==> config.mk <==
export PLATFORM = asap7
export DESIGN_NAME = ctrl_trace_encoder
export DESIGN_NICKNAME = d
export VERILOG_FILES = /design/src/rtl/ctrl_trace_encoder.sv
export SDC_FILE = /design/constraint.sdc
export NUM_CORES = 1
export LEC_CHECK = 0
export BUFFER_PORTS_ARGS = -buffer_cell BUFx2_ASAP7_75t_R
export CAP_MARGIN = 20
export CORE_UTILIZATION = 49
export CORNER = WC
export CTS_CLUSTER_DIAMETER = 25
export DETAILED_ROUTE_END_ITERATION = 8
export PLACE_DENSITY = 0.74
export SLEW_MARGIN = 20
export SYNTH_ARGS = -nofsm -noshare
export SYNTH_HDL_FRONTEND = slang
export SYNTH_SLANG_ARGS = --single-unit
==> constraint.sdc <==
# times in ps, capacitances in fF
create_clock -name clock -period 500 [get_ports clock]
set_clock_uncertainty 10 [all_clocks]
set_input_delay 75 -clock clock [delete_from_list [all_inputs] [get_ports clock]]
set_output_delay 75 -clock clock [all_outputs]
set_load 5 [all_outputs]
==> src/rtl/ctrl_trace_encoder.sv <==
// ctrl_trace_encoder: turns the LEGLite control bundle back into its 3-bit opcode.
// Each sampled instruction becomes a {match, opcode, stamp} entry. Entries are
// queued in a first-word-fall-through FIFO and drained over a valid/ready port.
// Optional feature macro: CTRL_TRACE_STAMP_EN. When it is defined, a 12-bit
// free-running cycle stamp is recorded in out_data[11:0]. When it is undefined,
// those bits are always zero.
module ctrl_trace_encoder #(
  parameter int DEPTH = 8,
  parameter int LW    = $clog2(DEPTH) + 1
) (
  input  logic          clock,
  input  logic          reset,
  input  logic          sample,
  input  logic          reg2loc,
  input  logic          branch,
  input  logic          memread,
  input  logic          memtoreg,
  input  logic          memwrite,
  input  logic          alusrc,
  input  logic          regwrite,
  input  logic [2:0]    alu_select,
  output logic          out_valid,
  input  logic          out_ready,
  output logic [15:0]   out_data,
  output logic [LW-1:0] level,
  output logic [7:0]    overflow_cnt,
  output logic [7:0]    bad_cnt
);

  localparam int            PW      = (DEPTH > 1) ? $clog2(DEPTH) : 1;
  localparam logic [LW-1:0] DEPTH_L = LW'(DEPTH);

  logic [9:0]    bundle;
  logic          match;
  logic [2:0]    opcode;
  logic [11:0]   stamp;
  logic [15:0]   mem [DEPTH];
  logic [PW-1:0] wr_ptr;
  logic [PW-1:0] rd_ptr;
  logic [LW-1:0] count;
  logic          full;
  logic          pop;
  logic          push;
  logic          drop;

  assign bundle = {reg2loc, branch, memread, memtoreg, alu_select,
                   memwrite, alusrc, regwrite};

  // Inverse decode: map a legal control bundle back to its opcode.
  always_comb begin
    match  = 1'b1;
    opcode = 3'd0;
    case (bundle)
      10'b0000000001: opcode = 3'd0;
      10'b1000001001: opcode = 3'd1;
      10'b1000010001: opcode = 3'd2;
      10'b0011000011: opcode = 3'd3;
      10'b1000000110: opcode = 3'd4;
      10'b1100010000: opcode = 3'd5;
      10'b0000000011: opcode = 3'd6;
      10'b1000100011: opcode = 3'd7;
      default: begin
        match  = 1'b0;
        opcode = 3'd0;
      end
    endcase
  end

`ifdef CTRL_TRACE_STAMP_EN
  // Free-running cycle stamp; wraps naturally at 4096.
  always_ff @(posedge clock or negedge reset) begin
    if (!reset) stamp <= '0;
    else        stamp <= stamp + 12'd1;
  end
`else
  assign stamp = '0;
`endif

  // A pop frees a slot on the same edge, so a full FIFO can still accept a push.
  assign full = (count == DEPTH_L);
  assign pop  = (count != '0) && out_ready;
  assign push = sample && (!full || pop);
  assign drop = sample && full && !pop;

  // Entry storage. It is not reset because the count gates visibility.
  always_ff @(posedge clock) begin
    if (push) mem[wr_ptr] <= {match, opcode, stamp};
  end

  // Pointers, occupancy and saturating event counters.
  always_ff @(posedge clock or negedge reset) begin
    if (!reset) begin
      wr_ptr       <= '0;
      rd_ptr       <= '0;
      count        <= '0;
      overflow_cnt <= '0;
      bad_cnt      <= '0;
    end else begin
      if (push) wr_ptr <= wr_ptr + PW'(1);
      if (pop)  rd_ptr <= rd_ptr + PW'(1);
      if (push && !pop)      count <= count + LW'(1);
      else if (pop && !push) count <= count - LW'(1);
      if (drop && overflow_cnt != 8'hFF)       overflow_cnt <= overflow_cnt + 8'd1;
      if (sample && !match && bad_cnt != 8'hFF) bad_cnt     <= bad_cnt + 8'd1;
    end
  end

  // Head presentation depends only on registered state, never on out_ready.
  always_comb begin
    out_valid = (count != '0);
    out_data  = out_valid ? mem[rd_ptr] : 16'h0000;
  end

  assign level = count;

endmodule

==> asap7_excerpts/config.mk <==
# From asap7/config.mk (excerpt)
# The design's config.mk overrides what is set with ?=.
export DONT_USE_CELLS          = *x1p*_ASAP7* *xp*_ASAP7*
export DONT_USE_CELLS          += SDF* ICG*
export MIN_ROUTING_LAYER       ?= M2
export MIN_CLK_ROUTING_LAYER   ?= M4
export MAX_ROUTING_LAYER       ?= M7
==> asap7_excerpts/tech.lef <==
# From asap7/lef/asap7_tech_1x_201209.lef (excerpt)
LAYER M1
  TYPE ROUTING ;
  DIRECTION VERTICAL ;
  PITCH 0.036 ;
  WIDTH 0.018 ;
END M1
LAYER M2
  TYPE ROUTING ;
  DIRECTION HORIZONTAL ;
  WIDTH 0.018 ;
  PITCH 0.045 0.036 ;
END M2
LAYER M3
  TYPE ROUTING ;
  DIRECTION VERTICAL ;
  PITCH 0.036 ;
  WIDTH 0.018 ;
END M3
LAYER M4
  TYPE ROUTING ;
  DIRECTION HORIZONTAL ;
  PITCH 0.048 ;
  WIDTH 0.024 ;
END M4
LAYER M5
  TYPE ROUTING ;
  DIRECTION VERTICAL ;
  PITCH 0.048 ;
  WIDTH 0.024 ;
END M5
LAYER M6
  TYPE ROUTING ;
  DIRECTION HORIZONTAL ;
  PITCH 0.064 ;
  WIDTH 0.032 ;
END M6
LAYER M7
  TYPE ROUTING ;
  DIRECTION VERTICAL ;
  PITCH 0.064 ;
  WIDTH 0.032 ;
  TYPE ROUTING ;
  DIRECTION VERTICAL ;
END M7
# From asap7/lef/asap7sc7p5t_28_R_1x_220121a.lef (excerpt)
SITE asap7sc7p5t
  CLASS CORE ;
  SIZE 0.054 BY 0.270 ;
END asap7sc7p5t
==> asap7_excerpts/setRC.tcl <==
# From asap7/setRC.tcl (excerpt)
# kohm/um and fF/um, for estimates until the routed wires are extracted.
set_layer_rc -layer M2 -resistance 4.62311E-02 -capacitance 1.84542E-01
set_layer_rc -layer M3 -resistance 3.63251E-02 -capacitance 1.53955E-01
set_layer_rc -layer M4 -resistance 2.03083E-02 -capacitance 1.89434E-01
set_layer_rc -layer M5 -resistance 1.93005E-02 -capacitance 1.71593E-01
set_layer_rc -layer M6 -resistance 1.18619E-02 -capacitance 1.76146E-01
set_layer_rc -layer M7 -resistance 1.25311E-02 -capacitance 1.47030E-01
set_wire_rc -signal -resistance 3.23151E-02 -capacitance 1.73323E-01
set_wire_rc -clock -resistance 5.13971E-02 -capacitance 1.44549E-01
==> asap7_excerpts/cells.lib <==
/* Parts of the Liberty data used for synthesis and timing (excerpt, values as in the source).
   Cells: for some kinds of gate, the type with the most total area after synthesis of run 1. Some
   cells of the worst setup path after layout of run 1 are included. Some of that path's arcs have
   their delay table, with only the index points near the path's slews and loads. Of an arc's
   conditions, only those that set its delay on the path are kept. Units and nominal conditions, the
   same in each file, are given once. Other cells, attributes and tables are omitted. */
/* asap7/lib/NLDM/asap7sc7p5t_INVBUF_RVT_SS_nldm_220122.lib.gz */
library (asap7sc7p5t_INVBUF_RVT_SS_nldm_211120) {
  delay_model : table_lookup;
  capacitive_load_unit (1,ff);
  leakage_power_unit : "1pW";
  time_unit : "1ps";
  voltage_unit : "1V";
  input_threshold_pct_fall : 50;
  input_threshold_pct_rise : 50;
  nom_temperature : 100;
  nom_voltage : 0.63;
  output_threshold_pct_fall : 50;
  output_threshold_pct_rise : 50;
  slew_lower_threshold_pct_fall : 10;
  slew_lower_threshold_pct_rise : 10;
  slew_upper_threshold_pct_fall : 90;
  slew_upper_threshold_pct_rise : 90;
  operating_conditions (PVT_0P63V_100C) {
    process : 1;
    temperature : 100;
    voltage : 0.63;
  }
  lu_table_template (delay_template_7x7_x1) {
    variable_1 : input_net_transition;
    variable_2 : total_output_net_capacitance;
  }
  cell (BUFx6f_ASAP7_75t_R) {
    area : 0.1458;
    pin (Y) {
      direction : output;
      function : "A";
      max_capacitance : 184.32;
      timing () {
        related_pin : "A";
        timing_sense : positive_unate;
        timing_type : combinational;
        cell_rise (delay_template_7x7_x1) {
          index_1 ("20, 40, 80");
          index_2 ("2.88, 5.76");
          values ( \
            "26.0903, 29.8465", \
            "32.6793, 36.4116", \
            "41.9632, 45.89" \
          );
        }
        cell_fall (delay_template_7x7_x1) {
          index_1 ("10, 20, 40");
          index_2 ("2.88, 5.76, 11.52");
          values ( \
            "25.3251, 28.6431, 34.2268", \
            "28.8082, 32.1925, 37.8381", \
            "35.6888, 39.0962, 44.7122" \
          );
        }
      }
    }
    pin (A) {
      direction : input;
      capacitance : 1.11924;
    }
  }
}
/* asap7/lib/NLDM/asap7sc7p5t_OA_RVT_SS_nldm_211120.lib.gz */
library (asap7sc7p5t_OA_RVT_SS_nldm_211120) {
  lu_table_template (delay_template_7x7_x1) {
    variable_1 : input_net_transition;
    variable_2 : total_output_net_capacitance;
  }
  cell (OA211x2_ASAP7_75t_R) {
    area : 0.11664;
    pin (Y) {
      direction : output;
      function : "(A1 * B * C) + (A2 * B * C)";
      max_capacitance : 92.16;
      timing () {
        related_pin : "B";
        timing_sense : positive_unate;
        timing_type : combinational;
        when : "(A1 * A2 * C)";
        cell_fall (delay_template_7x7_x1) {
          index_1 ("5, 10, 20");
          index_2 ("1.44, 2.88");
          values ( \
            "52.6754, 58.8834", \
            "54.3689, 60.5942", \
            "57.5715, 63.7942" \
          );
        }
      }
    }
    pin (A1) {
      direction : input;
      capacitance : 0.452518;
    }
    pin (A2) {
      direction : input;
      capacitance : 0.481403;
    }
    pin (B) {
      direction : input;
      capacitance : 0.364942;
    }
    pin (C) {
      direction : input;
      capacitance : 0.375156;
    }
  }
  cell (OA21x2_ASAP7_75t_R) {
    area : 0.10206;
    leakage_power () {
      value : 2495.68;
    }
    pin (Y) {
      direction : output;
      function : "(A1 * B) + (A2 * B)";
      max_capacitance : 92.16;
    }
    pin (A1) {
      direction : input;
      capacitance : 0.513005;
    }
    pin (A2) {
      direction : input;
      capacitance : 0.542924;
    }
    pin (B) {
      direction : input;
      capacitance : 0.531608;
    }
  }
}
/* asap7/lib/NLDM/asap7sc7p5t_SEQ_RVT_SS_nldm_220123.lib */
library (asap7sc7p5t_SEQ_RVT_SS_nldm_220123) {
  lu_table_template (delay_template_7x7) {
    variable_1 : input_net_transition;
    variable_2 : total_output_net_capacitance;
  }
  cell (DFFASRHQNx1_ASAP7_75t_R) {
    area : 0.37908;
    leakage_power () {
      value : 4004.39;
    }
    pin (QN) {
      direction : output;
      function : "IQN";
      max_capacitance : 46.08;
      timing () {
        related_pin : "CLK";
        timing_sense : non_unate;
        timing_type : rising_edge;
        cell_rise (delay_template_7x7) {
          index_1 ("20, 40, 80");
          index_2 ("0.72, 1.44, 2.88, 5.76");
          values ( \
            "80.9714, 89.1247, 102.605, 124.919", \
            "87.9139, 96.0466, 109.524, 131.846", \
            "98.813, 106.946, 120.426, 142.748" \
          );
        }
      }
    }
    pin (CLK) {
      direction : input;
      capacitance : 0.433982;
    }
    pin (D) {
      direction : input;
      capacitance : 0.527811;
    }
    pin (RESETN) {
      direction : input;
      capacitance : 0.704025;
    }
    pin (SETN) {
      direction : input;
      capacitance : 1.02641;
    }
    ff (IQN,IQNN) {
      clear : "!SETN";
      clocked_on : "CLK";
      next_state : "!D";
      preset : "!RESETN";
    }
  }
}
/* asap7/lib/NLDM/asap7sc7p5t_SIMPLE_RVT_SS_nldm_211120.lib.gz */
library (asap7sc7p5t_SIMPLE_RVT_SS_nldm_211120) {
  lu_table_template (delay_template_7x7_x1) {
    variable_1 : input_net_transition;
    variable_2 : total_output_net_capacitance;
  }
  cell (NAND2x1_ASAP7_75t_R) {
    area : 0.08748;
    leakage_power () {
      value : 1019.9;
    }
    pin (Y) {
      direction : output;
      function : "(!A) + (!B)";
      max_capacitance : 46.08;
      timing () {
        related_pin : "A";
        timing_sense : negative_unate;
        timing_type : combinational;
        cell_fall (delay_template_7x7_x1) {
          index_1 ("10, 20");
          index_2 ("0.72, 1.44");
          values ( \
            "12.0322, 15.2586", \
            "14.6827, 18.1063" \
          );
        }
      }
    }
    pin (A) {
      direction : input;
      capacitance : 0.924899;
    }
    pin (B) {
      direction : input;
      capacitance : 0.924444;
    }
  }
  cell (OR3x1_ASAP7_75t_R) {
    area : 0.08748;
    pin (Y) {
      direction : output;
      function : "(A) + (B) + (C)";
      max_capacitance : 46.08;
      timing () {
        related_pin : "B";
        timing_sense : positive_unate;
        timing_type : combinational;
        cell_fall (delay_template_7x7_x1) {
          index_1 ("20, 40");
          index_2 ("0.72, 1.44");
          values ( \
            "45.6194, 51.1394", \
            "49.9718, 55.5064" \
          );
        }
      }
    }
    pin (A) {
      direction : input;
      capacitance : 0.549179;
    }
    pin (B) {
      direction : input;
      capacitance : 0.510903;
    }
    pin (C) {
      direction : input;
      capacitance : 0.511424;
    }
  }
}
Yosys cells after proc, flatten, opt, wreduce, memory -nomap -nowiden
Memories as Yosys holds them, arrays and structs flattened.
Cells that the tools add are included.
{ "word_totals": {"in_bits": 14, "reg_bits": 26, "wordCells": 47, "out_inout_bits": 37, "n_memories": 1, "ram_bits": 32} }
{ "op_classes": {"add_sub_neg": 6, "eq_ne": 11, "muxes": 7, "reduce_logical": 17} }
{ "mem_list": {"columns": ["memory", "depth", "word_bits", "rd", "rd_ports_with_merged_regs", "write_ports", "line_no", "source"], "rows": [
  ["mem", 8, 4, 1, 0, 1, "37", "logic [15:0] mem [DEPTH];"]
]} }
{ "ops": {"columns": ["cell", "n"], "rows": [
  ["10-bit == test, second input constant", 5],
  ["3-bit case mux with 7 select lines", 1],
  ["8-bit by 1-bit adder with 8-bit output, second input constant", 2],
  ["16-bit 2-to-1 mux", 1],
  ["8-bit inequality test, second input constant", 2],
  ["10-bit by 1-bit == test with 1-bit output, second input constant", 1],
  ["10-bit by 2-bit == test with 1-bit output, second input constant", 1],
  ["10-bit by 8-bit == test with 1-bit output, second input constant", 1],
  ["1-bit logical AND", 9],
  ["4-bit 2-to-1 mux", 2],
  ["8-bit OR reduction", 1],
  ["3-bit by 1-bit adder with 3-bit output, second input constant", 2],
  ["4-bit by 1-bit adder with 4-bit output, second input constant", 1],
  ["4-bit == test, second input constant", 1],
  ["1-bit logical NOT", 4],
  ["4-bit nonzero test", 1],
  ["4-bit by 1-bit subtractor with 4-bit output, second input constant", 1],
  ["1-bit 2-to-1 mux", 3],
  ["2-bit nonzero test", 1],
  ["1-bit logical OR", 1]
]} }

Logic depth before layout (Yosys ltp)
Gate-level depths: netlist of run 1.
{ "logic_depth": {"ltp_word": 8, "depth_mapped": 10, "ltp_nobuf": 9} }

Least setup slack after synthesis of run 1
OpenSTA, ideal clock, no wires.
{ "synth_timing": {"path_kind": "flip-flop to flip-flop", "start": "register count[0] (netlist: level[0])", "end": "register count[2] (netlist: level[2])", "setup_time_ps": 39.7, "slack_ps": 2.3, "path_stages_with_launch": 10, "required_ps": 450.3, "arrival_time_ps": 448.0, "synth_period_minus_slack_ps": 497.7, "path_buffers": 1, "cell_sequence": "DFFASRHQNx1 -> AND3x1 -> AO21x1 -> BUFx3 -> AO21x1 -> INVx2 -> FAx1 -> NOR2x1 -> AO21x1 -> XNOR2x1"} }
{ "synth_between": {"elab_chain_cells": 7, "elab_cells_between_ends": 15, "cone_classes": "add/sub: 2; eq/ne: 1; mux: 2; reduce/logical: 10"} }
{ "synth_rtl": {"columns": ["item", "line_no", "source"], "rows": [
  ["start, declared", "40", "logic [LW-1:0] count;"],
  ["start signal, assigned", "101", "if (push && !pop) count <= count + LW'(1);"],
  ["start signal, assigned", "102", "else if (pop && !push) count <= count - LW'(1);"],
  ["branches (longest 7 deep; another with 4-bit by 1-bit subtractor with 4-bit output)", null, null]
]} }
Several ways; the timed one is not identified. The select of a mux whose other input is x is not followed.
A chain may end at the register's enable or synchronous reset.

Worst setup path after layout of run 1
{ "layout_timing": {"start": "register rd_ptr[0]", "end": "output out_data[12]"} }
{ "layout_between": {"elab_chain_cells": 2} }
{ "layout_rtl": {"columns": ["item", "line_no", "source"], "rows": [
  ["start, declared", "39", "logic [PW-1:0] rd_ptr;"],
  ["start signal, assigned", "100", "if (pop) rd_ptr <= rd_ptr + PW'(1);"],
  ["memory 8 x 4 bit", null, null],
  ["16-bit 2-to-1 mux", "111", "out_data = out_valid ? mem[rd_ptr] : 16'h0000;"],
  ["end, declared", "24", "output logic [15:0] out_data,"]
]} }
No other way between the ends.

The excerpt's cells in the synthesized netlist of run 1
{ "synth_cell_usage": {"columns": ["cell_type", "n", "area_um2"], "rows": [
  ["DFFASRHQNx1", 26, 9.856],
  ["NAND2x1", 52, 4.549],
  ["OA21x2", 35, 3.572],
  ["OA211x2", 17, 1.983],
  ["OR3x1", 16, 1.400],
  ["other types (26)", 223, 25.763],
  ["all cells", 369, 47.123]
]} }

Worst setup path after layout of run 1, arc by arc
Loads are pin plus wire capacitance. Wire resistance can move a delay away from a plain table lookup.
{ "layout_path_start": {"path_kind": "flip-flop to output port", "launch_clk_at_ps": 92.7} }
{ "layout_arcs": {"columns": ["cell_type", "arc", "edge_in_out", "wire_delay_in_ps", "input_slew_ps", "fanout", "load_cap_fF", "arc_delay_ps", "t_out_ps"], "rows": [
  ["DFFASRHQNx1", "CLK to QN", "rise to rise", 0.0, 51.1, 2, 1.78, 102.2, 194.9],
  ["BUFx6f", "A to Y", "rise to rise", 0.2, 46.8, 2, 3.43, 34.9, 230.0],
  ["BUFx12f", "A to Y", "rise to rise", 0.3, 15.6, 6, 7.18, 25.3, 255.5],
  ["NAND2x1", "A to Y", "rise to fall", 1.9, 17.2, 1, 0.39, 12.4, 269.8],
  ["OA211x2", "B to Y", "fall to fall", 0.0, 17.2, 1, 1.10, 55.2, 325.0],
  ["OR3x1", "B to Y", "fall to fall", 0.2, 22.4, 1, 0.71, 46.0, 371.3],
  ["OA211x2", "B to Y", "fall to fall", 0.1, 19.7, 1, 1.45, 57.5, 428.8],
  ["BUFx6f", "A to Y", "fall to fall", 0.2, 24.2, 1, 5.12, 32.7, 461.7]
]} }
{ "layout_capture": {"arrival_time_ps": 462.1, "required_ps": 415.0, "slack_ps": -47.1} }

==> results.json, run 1 <==
{
  "num_antenna_cells": 0,
  "setup_slack_ps": -47.1,
  "io_pins": 51,
  "finalSetupViolCount": 4,
  "cts_max_level": 3,
  "p_per_area_mw_per_mm2": 11800,
  "dpl_worst_slack_ps": 43.9,
  "cp_max_fo": 6,
  "wl_m4_um": 80,
  "yosys.area_share.simple_pct": 25.2,
  "cp.arrival_ps": 462,
  "synth_xor_area_share_pct": 6.78,
  "ys_top_cells_by_area": "DFFASRHQNx1, DFFHQNx1, NAND2x1",
  "synth_comb_area_leader": "simple AND/OR/NAND/NOR gates",
  "drt-initial-drc-count": 104,
  "dp_cells": 491,
  "max_freq_mhz": 1830,
  "synthToLayoutAreaGrowth_pct": 15.7,
  "rsz0062_at_grt": "true",
  "crit_slowest_cell": "DFFASRHQNx1",
  "ys_warn_count": 1,
  "yosys.area.top_type": "DFFASRHQNx1",
  "grt_use_total_pct": 7.54,
  "die_area_um2": 139,
  "synth_fa_ha_area_share_pct": 0.433,
  "ant_nets": 0,
  "netlist_top_cells_count": "INVx1, NAND2x1, OA21x2",
  "finalPower_uw": 645,
  "m3_length_um": 390,
  "drc_errors": 0,
  "portBuffers": 38,
  "wl_m2_um": 302,
  "hold_viol": 0,
  "cts_tree": "done",
  "routed.top_layer": "M5",
  "crit_type": "reg -> out",
  "clock-root-buffer": "BUFx2",
  "grt_pass1_vias": 3080,
  "place_congestion": 0.550,
  "crit_required_ps": 415,
  "synth_compound_area_share_pct": 16.3,
  "start_util_pct": 49.6,
  "end_kind": "primary output",
  "min_period_ps": 547,
  "period_share_pct": 109,
  "yosys.area.top_type_share_pct": 20.9,
  "fin_util_pct": 57.4,
  "clockBufferDepth": 2,
  "r2r_cells": 6,
  "ys_async_sr_fraction_pct": 44.8,
  "crit_path_start_kind": "flop",
  "drive_gt1_share_pct": 33.3,
  "numCtsBuffers": 9,
  "rows": 36,
  "yosysSeqAreaShare_pct": 40.7,
  "vdd_drop_max_uv": 4160,
  "wl_per_cell_um": 1.58,
  "cpPeakStageDelay_ps": 102,
  "drt-pass1-iter-count": 4,
  "grt_pass1_wl_um": 1360,
  "die_h_um": 11.8,
  "clk_pin_slew_ps": 51,
  "outcome": "finished with violations",
  "drv_cap": 0,
  "routed_wl_um": 814,
  "syn-cell-area_um2": 47.1,
  "max-slew-margin-rel_pct": 43.7,
  "cp_top_family": "compound AO/OA/AOI/OAI gates",
  "cp_cell_sequence": "BUFx6f > BUFx12f > NAND2x1 > OA211x2 > OR3x1 > OA211x2 > BUFx6f",
  "via_per_inst": 6.25,
  "layout.nets": 452,
  "instances_no_fill": 514,
  "core_um2": 95.0,
  "num_vias": 3212,
  "clock-sinks": 58,
  "ys_ff_latch": 58,
  "critical_path_buf_inv_count": 3,
  "leakage_uw": 0.540,
  "slew_viol_final": 0,
  "violations": "setup timing",
  "insertion_delay_ps": 94,
  "synth_flop_cell": "DFFHQNx1",
  "synthCells": 369,
  "dp_hpwl_um": 594,
  "hp-class": "in -> async",
  "grt_max_degree": 27,
  "setup_tns_ps": -179,
  "synth_area_per_cell_um2": 0.128,
  "grt-ovfl-total": 0,
  "die_w_um": 11.8,
  "synth_most_common_cell": "INVx1",
  "tightest_slew_ps": 180,
  "ys_types": 31,
  "crit_cells": 7,
  "fillers": 550
}
## logic make-up (layout without fill, tap and decap cells)
logic type                 after synthesis  in the layout
and+or+nand+nor                        128            128
buffers and inverters                   89            126
AOI/OAI and AO/OA                       72             72
DFF                                     58             58
xor gates and xnor gates                19             19
other                                    2             38
adders and majority gates                1              1
## repair_timing
action | CTS | global route
setup buffers | 5 | 0
resized for setup | 20 | 1
gates cloned | 1 | 0
pin swaps | 2 | 2
hold endpoints to repair | 19 | 0
hold buffers | 1 | 0
endpoints found under the setup margin | 4 | 4
## path summary, 6_finish.rpt
| check | start | to | slack [ps] |
|---|---|---|---|
| worst min-delay path | reset | overflow_cnt[2]$_DFFE_PN0P_ | 14 |
| worst max register to register | overflow_cnt[1]$_DFFE_PN0P_ | overflow_cnt[3]$_DFFE_PN0P_ | 39 |
| worst max-delay path | rd_ptr[0]$_DFFE_PN0P_ | out_data[12] | -47 |
| min in group clock | out_ready | overflow_cnt[7]$_DFFE_PN0P_ | 22 |
| max in group asynchronous | reset | wr_ptr[2]$_DFFE_PN0P_ | 409 |
| worst min register to register | bad_cnt[7]$_DFFE_PN0P_ | bad_cnt[7]$_DFFE_PN0P_ | 78 |
## layout by cell type (no fill, tap or decap), types with 11 or more instances in the layout
cell type     n
NAND2x1      52
BUFx2        51
TIEHIx1      26
AO21x1       11
DFFHQNx1     32
NOR2x1       13
INVx1        55
OA211x2      17
OR3x1        16
TIELOx1      12
OA21x2       35
DFFASRHQNx1  26
## layout make-up
cell class | instances | area (um2) | share of cell area [%]
multi-input combinational | 220 | 22.9 | 42.1
tie | 38 | 1.66 | 3.05
inverter | 57 | 2.52 | 4.63
clock buffer | 12 | 1.11 | 2.03
sequential | 58 | 19.2 | 35.2
clock inverter | 4 | 0.292 | 0.535
timing repair buffer | 53 | 4.71 | 8.64
tap | 72 | 2.10 | 3.85
## layer usage
| layer | global-route usage (%) | vias up |
|---|---|---|
| M3 | 15.0 | 166 |
| M2 | 16.4 | 1727 |
| M1 | - | 1278 |
| M6 | 0 | 0 |
| M7 | 0 | - |
| M5 | 2.86 | 0 |
| M4 | 2.73 | 41 |
## report_power, final
group	switching [uW]	internal [uW]
clock	39.7	30.0
combinational	158	182
sequential	43.1	193
total	240	405
## sequential cells by signal (all words and copies together) (netlist names)
signal,flops
level,4
mem,32
bad_cnt,8
wr_ptr,3
overflow_cnt,8
rd_ptr,3
## per-stage QoR
step	hold WS (ps)	instance area (um2)
2_1_floorplan	36.8	48.7
5_1_grt	17.7	54.5
3_5_place_dp	79.5	51.9
6_report	13.7	54.5
3_3_place_gp	78.1	51.9
4_1_cts	19.4	54.5
No activity file was read; power rests on OpenSTA's default activity.
==> run 2: changes to the inputs <==
--- a/config.mk
+++ b/config.mk
@@ -11,6 +11,7 @@
 export CORNER = WC
 export CTS_CLUSTER_DIAMETER = 25
 export DETAILED_ROUTE_END_ITERATION = 8
+export MAX_ROUTING_LAYER = M5
 export PLACE_DENSITY = 0.74
 export SLEW_MARGIN = 20
 export SYNTH_ARGS = -nofsm -noshare
==> run 2 against run 1 <==
Against the previous run: the flow still finishes with violations (setup timing); cell count shrank 0.19%; combinational power hardly changed; first-iteration DRC count down 20%; sequential cell count unchanged; design area up 0.61%; worst hold slack improved by 2.8 ps; global-route usage rose by 2.6 points; worst setup slack worse by 2.9 ps.
==> results.json, run 2 (synthesized netlist as in run 1, its figures left out) <==
{
  "final_cell_mix": "INVx1, NAND2x1, BUFx2",
  "wl_per_cell_um": 1.64,
  "grt_pass1_wl_um": 1390,
  "crit_required_ps": 415,
  "clk_pin_slew_ps": 49,
  "wl_m4_um": 72,
  "crit_path_start_kind": "flop",
  "cpPeakStageDelay_ps": 102,
  "violations": "setup timing",
  "clock-sinks": 58,
  "cp_cell_sequence": "BUFx6f > BUFx12f > NAND2x1 > OA211x2 > OR3x1 > OA211x2 > BUFx6f",
  "setup_tns_ps": -190,
  "instances_no_fill": 513,
  "m3_length_um": 405,
  "clockBufferDepth": 2,
  "dpl_worst_slack_ps": 41.3,
  "insertion_delay_ps": 94,
  "numCtsBuffers": 9,
  "routed_wl_um": 843,
  "outcome": "finished with violations",
  "dp_hpwl_um": 602,
  "slew_viol_final": 0,
  "grt_pass1_vias": 3115,
  "die_h_um": 11.8,
  "switching_share_pct": 36.7,
  "via_per_inst": 6.27,
  "io_pins": 51,
  "cp.arrival_ps": 465,
  "rows": 36,
  "start_util_pct": 49.6,
  "drive_gt1_share_pct": 33.1,
  "place_congestion": 0.615,
  "die_area_um2": 139,
  "final_common_cell": "INVx1",
  "end_kind": "primary output",
  "cp_top_family": "compound AO/OA/AOI/OAI gates",
  "crit_type": "reg -> out",
  "cts_tree": "done",
  "crit_slowest_cell": "DFFASRHQNx1",
  "hold_viol": 0,
  "critical_path_buf_inv_count": 3,
  "finalSetupViolCount": 4,
  "period_share_pct": 110,
  "min_period_ps": 550,
  "clock-root-buffer": "BUFx2",
  "num_antenna_cells": 0,
  "cp_max_fo": 6,
  "drt-initial-drc-count": 83,
  "cts_max_level": 3,
  "die_w_um": 11.8,
  "reg_top3": "mem: 32 flops, bad_cnt: 8 flops, overflow_cnt: 8 flops",
  "rsz0062_at_grt": "true",
  "tightest_slew_ps": 183,
  "synthToLayoutAreaGrowth_pct": 16.4,
  "drt-pass1-iter-count": 4,
  "dp_cells": 491,
  "max-slew-margin-rel_pct": 42.9,
  "largest_register_ffs": 32,
  "layout.nets": 451,
  "setup_slack_ps": -50.0,
  "grt_use_total_pct": 10.2,
  "internal-power_uw": 417,
  "seqPwrFrac_pct": 35.9,
  "regMostFlops": "mem",
  "grt_max_degree": 27,
  "core_um2": 95.0,
  "clockPowerShare_pct": 12.4,
  "comb_power_share_pct": 51.7,
  "max_freq_mhz": 1820,
  "drc_errors": 0,
  "power_switching_uw": 242,
  "drv_cap": 0,
  "ant_nets": 0,
  "num_vias": 3216,
  "portBuffers": 38,
  "hp-class": "in -> async",
  "wl_m2_um": 327,
  "p_per_area_mw_per_mm2": 12000,
  "vdd_drop_max_uv": 4040,
  "grt-ovfl-total": 0,
  "leakage_uw": 0.548
}
-- run 2: cell types whose count changed in the layout (fill, tap and decap cells not counted) --
cell,change
BUFx12f,+1
BUFx2,-1
BUFx24,+1
BUFx6f,-1
BUFx8,-1
INVx1,+1
INVx3,-1
NAND2x1,-1
NAND2x2,+1
-- run 2: final timing paths --
kind / slack (ps) / from / cells past startpoint / endpoint
min in group clock: 19 / out_ready / 3 / overflow_cnt[7]$_DFFE_PN0P_
max reg2reg: 38 / overflow_cnt[1]$_DFFE_PN0P_ / 6 / overflow_cnt[3]$_DFFE_PN0P_
min: 16 / reset / 2 / wr_ptr[2]$_DFFE_PN0P_
max in group asynchronous: 412 / reset / 2 / wr_ptr[0]$_DFFE_PN0P_
min reg2reg: 77 / bad_cnt[7]$_DFFE_PN0P_ / 1 / bad_cnt[7]$_DFFE_PN0P_
max: -50 / rd_ptr[0]$_DFFE_PN0P_ / 7 / out_data[13]
-- run 2: metal layers --
| metal | vias up | global-route usage [%] | share of wire (%) |
|---|---|---|---|
| M4 | 34 | 2.27 | 8.5 |
| M5 | 0 | 3.04 | 4.4 |
| M7 | - | - | 0 |
| M6 | 0 | - | 0 |
| M3 | 167 | 15.4 | 48 |
| M2 | 1737 | 17.5 | 39 |
| M1 | 1278 | - | - |
-- run 2: through the flow --
stage               power, uW  util, %  hold WS (ps)  area [um2]
floorplan                 511        -          36.8        48.7
global placement          547     54.6          78.2        51.9
detailed placement        550     54.6          78.4        51.9
CTS                       658     57.6          15.4        54.7
global route              683     57.8          13.2        54.9
finish                    660     57.8          16.5        54.9
-- run 2: power by group through the flow --
stage	clock (uW)	combinational, uW	sequential (uW)
final	81.9	341	237
after global routing	86.4	356	241
after CTS	82.4	339	236
after detailed placement	0	311	240
after global placement	0	307	239
after floorplan	0	276	234
-- run 2: cell type report --
class                           instances  area, um2
Clock buffer                           12       1.41
Clock inverter                          4      0.262
Fill cell                             535       40.1
Inverter                               57       2.52
Multi-Input combinational cell        220       23.0
Sequential cell                        58       19.2
Tap cell                               72       2.10
Tie cell                               38       1.66
Timing Repair Buffer                   52       4.71
-- run 2: worst register-to-register path, stage by stage, from the launching register on --
cell and delay, ps:
DFFASRHQNx1 122, OR4x1 79, OR4x1 71, OAI21x1 45, OR3x1 54, NOR2x1 28
XNOR2x1 20
-- run 2: timing repair --
item                                    in CTS  in global routing
hold buffers                                 1                  0
endpoints found under the hold margin       26                  0
pin swaps                                    1                  0
resized for setup                           19                  2
endpoints found under the setup margin       4                  4
setup buffers                                4                  0
cloned                                       1                  0
==> run 3: changes to the inputs <==
--- a/config.mk
+++ b/config.mk
@@ -7,12 +7,14 @@
 export LEC_CHECK = 0
 export BUFFER_PORTS_ARGS = -buffer_cell BUFx2_ASAP7_75t_R
 export CAP_MARGIN = 20
-export CORE_UTILIZATION = 49
+export CELL_PAD_IN_SITES_DETAIL_PLACEMENT = 1
+export CELL_PAD_IN_SITES_GLOBAL_PLACEMENT = 1
+export CORE_UTILIZATION = 41
 export CORNER = WC
 export CTS_CLUSTER_DIAMETER = 25
 export DETAILED_ROUTE_END_ITERATION = 8
 export MAX_ROUTING_LAYER = M5
-export PLACE_DENSITY = 0.74
+export PLACE_DENSITY_LB_ADDON = 0.1
 export SLEW_MARGIN = 20
 export SYNTH_ARGS = -nofsm -noshare
 export SYNTH_HDL_FRONTEND = slang
==> run 3 against run 2 <==
Against the previous run: the run still ends with setup timing unresolved; worst hold slack got worse by 13 ps; first-iteration DRC count fell by 25%; combinational power rose by 1%; maximum frequency rose by 1.7%; count of clock-buffer cells in the layout rose by 3; wire length rose by 12%; clock power rose by 37%; design area rose by 1.8%; critical path depth did not move; largest power group unchanged.
==> results.json, run 3 (synthesized netlist as in run 1, its figures left out) <==
{
  "critical_path_buf_inv_count": 3,
  "crit_top_cell": "BUFx6f",
  "r2r_cells": 9,
  "stdcell_area_um2": 55.8,
  "crit_slowest_cell": "DFFASRHQNx1",
  "setup_slack_ps": -40.8,
  "ant_nets": 0,
  "grt_max_degree": 27,
  "cts_max_level": 3,
  "core_um2": 113,
  "num_antenna_cells": 0,
  "min_period_ps": 541,
  "largest_register_ffs": 32,
  "drt-initial-drc-count": 62,
  "hold_viol": 0,
  "busiest_layer": "M2",
  "place_congestion": 0.543,
  "crit_path_start_kind": "flop",
  "r2r_slack_ps": 44,
  "grt-ovfl-total": 0,
  "wl_per_cell_um": 1.81,
  "max-slew-margin-rel_pct": 43.6,
  "max_freq_mhz": 1850,
  "regToRegStartpoint": "level[0]$_DFFE_PN0P_",
  "end_kind": "primary output",
  "cpPeakStageDelay_ps": 97,
  "vdd_drop_max_uv": 4510,
  "rr_endpoint": "level[2]$_DFFE_PN0P_",
  "clockBufferDepth": 2,
  "final_common_cell": "INVx1",
  "grt_use_total_pct": 9.62,
  "portBuffers": 38,
  "grt_use_m2_pct": 16.9,
  "finalSetupViolCount": 4,
  "die_w_um": 12.7,
  "instances_no_fill": 523,
  "grt_use_m4_pct": 2.00,
  "drt-pass1-iter-count": 4,
  "slew_viol_final": 0,
  "tightest_slew_ps": 181,
  "grt_pass1_vias": 3229,
  "crit_required_ps": 415,
  "crit_type": "reg -> out",
  "period_share_pct": 108,
  "drv_cap": 0,
  "insertion_delay_ps": 90,
  "drc_errors": 0,
  "numCtsBuffers": 9,
  "clock-root-buffer": "BUFx4",
  "cp_cell_sequence": "BUFx6f > BUFx6f > NAND2x1 > OA211x2 > OR3x1 > OA211x2 > BUFx6f",
  "leakage_uw": 0.566,
  "die_h_um": 12.7,
  "layout.nets": 455,
  "drive_gt1_share_pct": 33.9,
  "start_util_pct": 41.9,
  "reg_top3": "mem: 32 flops, bad_cnt: 8 flops, overflow_cnt: 8 flops",
  "use_m3_pct": 14.3,
  "outcome": "finished with violations",
  "die_area_um2": 162,
  "cp_top_family": "compound AO/OA/AOI/OAI gates",
  "dp_cells": 499,
  "cts_tree": "done",
  "grt_pass1_wl_um": 1530,
  "synthToLayoutAreaGrowth_pct": 18.5,
  "cp_max_fo": 6,
  "placed_area_um2": 52.2,
  "rows": 39,
  "dp_hpwl_um": 696,
  "num_vias": 3221,
  "p_per_area_mw_per_mm2": 12400,
  "cp.arrival_ps": 456,
  "rsz0062_at_grt": "true",
  "io_pins": 51,
  "hp-class": "in -> async",
  "via_per_inst": 6.16,
  "regMostFlops": "mem",
  "clock-sinks": 58,
  "violations": "setup timing",
  "clk_pin_slew_ps": 31,
  "routed_wl_um": 948,
  "final_cell_mix": "INVx1, NAND2x1, BUFx2"
}
-- run 3: cell types whose count changed in the layout (fill, tap and decap cells not counted), sizes merged --
cell / change
INV: -3
BUF: +7
-- run 3: worst register-to-register path: stages, from the launching register on --
cell	delay, ps
DFFASRHQNx1	98
AND3x1	45
AND2x2	45
INVx2	25
AO21x1	48
INVx2	21
FAx1	44
NOR2x1	31
AO21x1	42
XNOR2x1	19
-- run 3: power breakdown --
group	internal [uW]	total (uW)	switching, uW
Combinational	184	345	161
Clock	70.9	112	41.1
Sequential	193	237	43.2
Total	448	693	245
-- run 3: worst max-delay path by stage --
stage / startpoint / end / slack, ps / cells after the start
4_1_cts: rd_ptr[0]$_DFFE_PN0P_ / out_data[14] / -41 / 6
6_report: rd_ptr[0]$_DFFE_PN0P_ / out_data[13] / -41 / 7
2_1_floorplan: level[0]$_DFFE_PN0P_ / level[2]$_DFFE_PN0P_ / 2 / 9
3_3_place_gp: regwrite / bad_cnt[4]$_DFFE_PN0P_ / 47 / 7
3_5_place_dp: regwrite / bad_cnt[4]$_DFFE_PN0P_ / 43 / 7
5_1_grt: rd_ptr[0]$_DFFE_PN0P_ / out_data[13] / -57 / 7
-- run 3: metrics by stage --
step	hold slack [ps]	setup slack [ps]	setup TNS (ps)	util (%)	total power, uW
finish	3.14	-40.8	-155	49.6	693
global route	1.17	-57.1	-218	49.6	720
CTS	1.96	-41.3	-134	48.6	669
detailed placement	79.6	42.8	0	46.3	554
global placement	80.3	46.7	0	46.3	552
floorplan	36.8	2.28	0	-	511
-- run 3: per-layer routing --
metal	up-vias	wire length [um]
M7	-	0
M6	0	0
M5	0	30
M4	37	45
M3	114	461
M2	1781	411
M1	1289	-
-- run 3: timing repair --
| action | in CTS | in global routing |
|---|---|---|
| hold buffers | 0 | 0 |
| gates cloned | 0 | 1 |
| setup buffers | 1 | 6 |
| gates resized for setup | 4 | 17 |
| setup endpoints to repair | 4 | 4 |
-- run 3: final cells by class --
class                      instances  area (um2)
fill                             777        56.7
multi-input combinational        220        22.9
sequential                        58        19.2
timing repair buffer              56        4.86
inverter                          57        2.54
clock buffer                      15        2.30
tap                               78        2.27
tie                               38        1.66
clock inverter                     1      0.0729
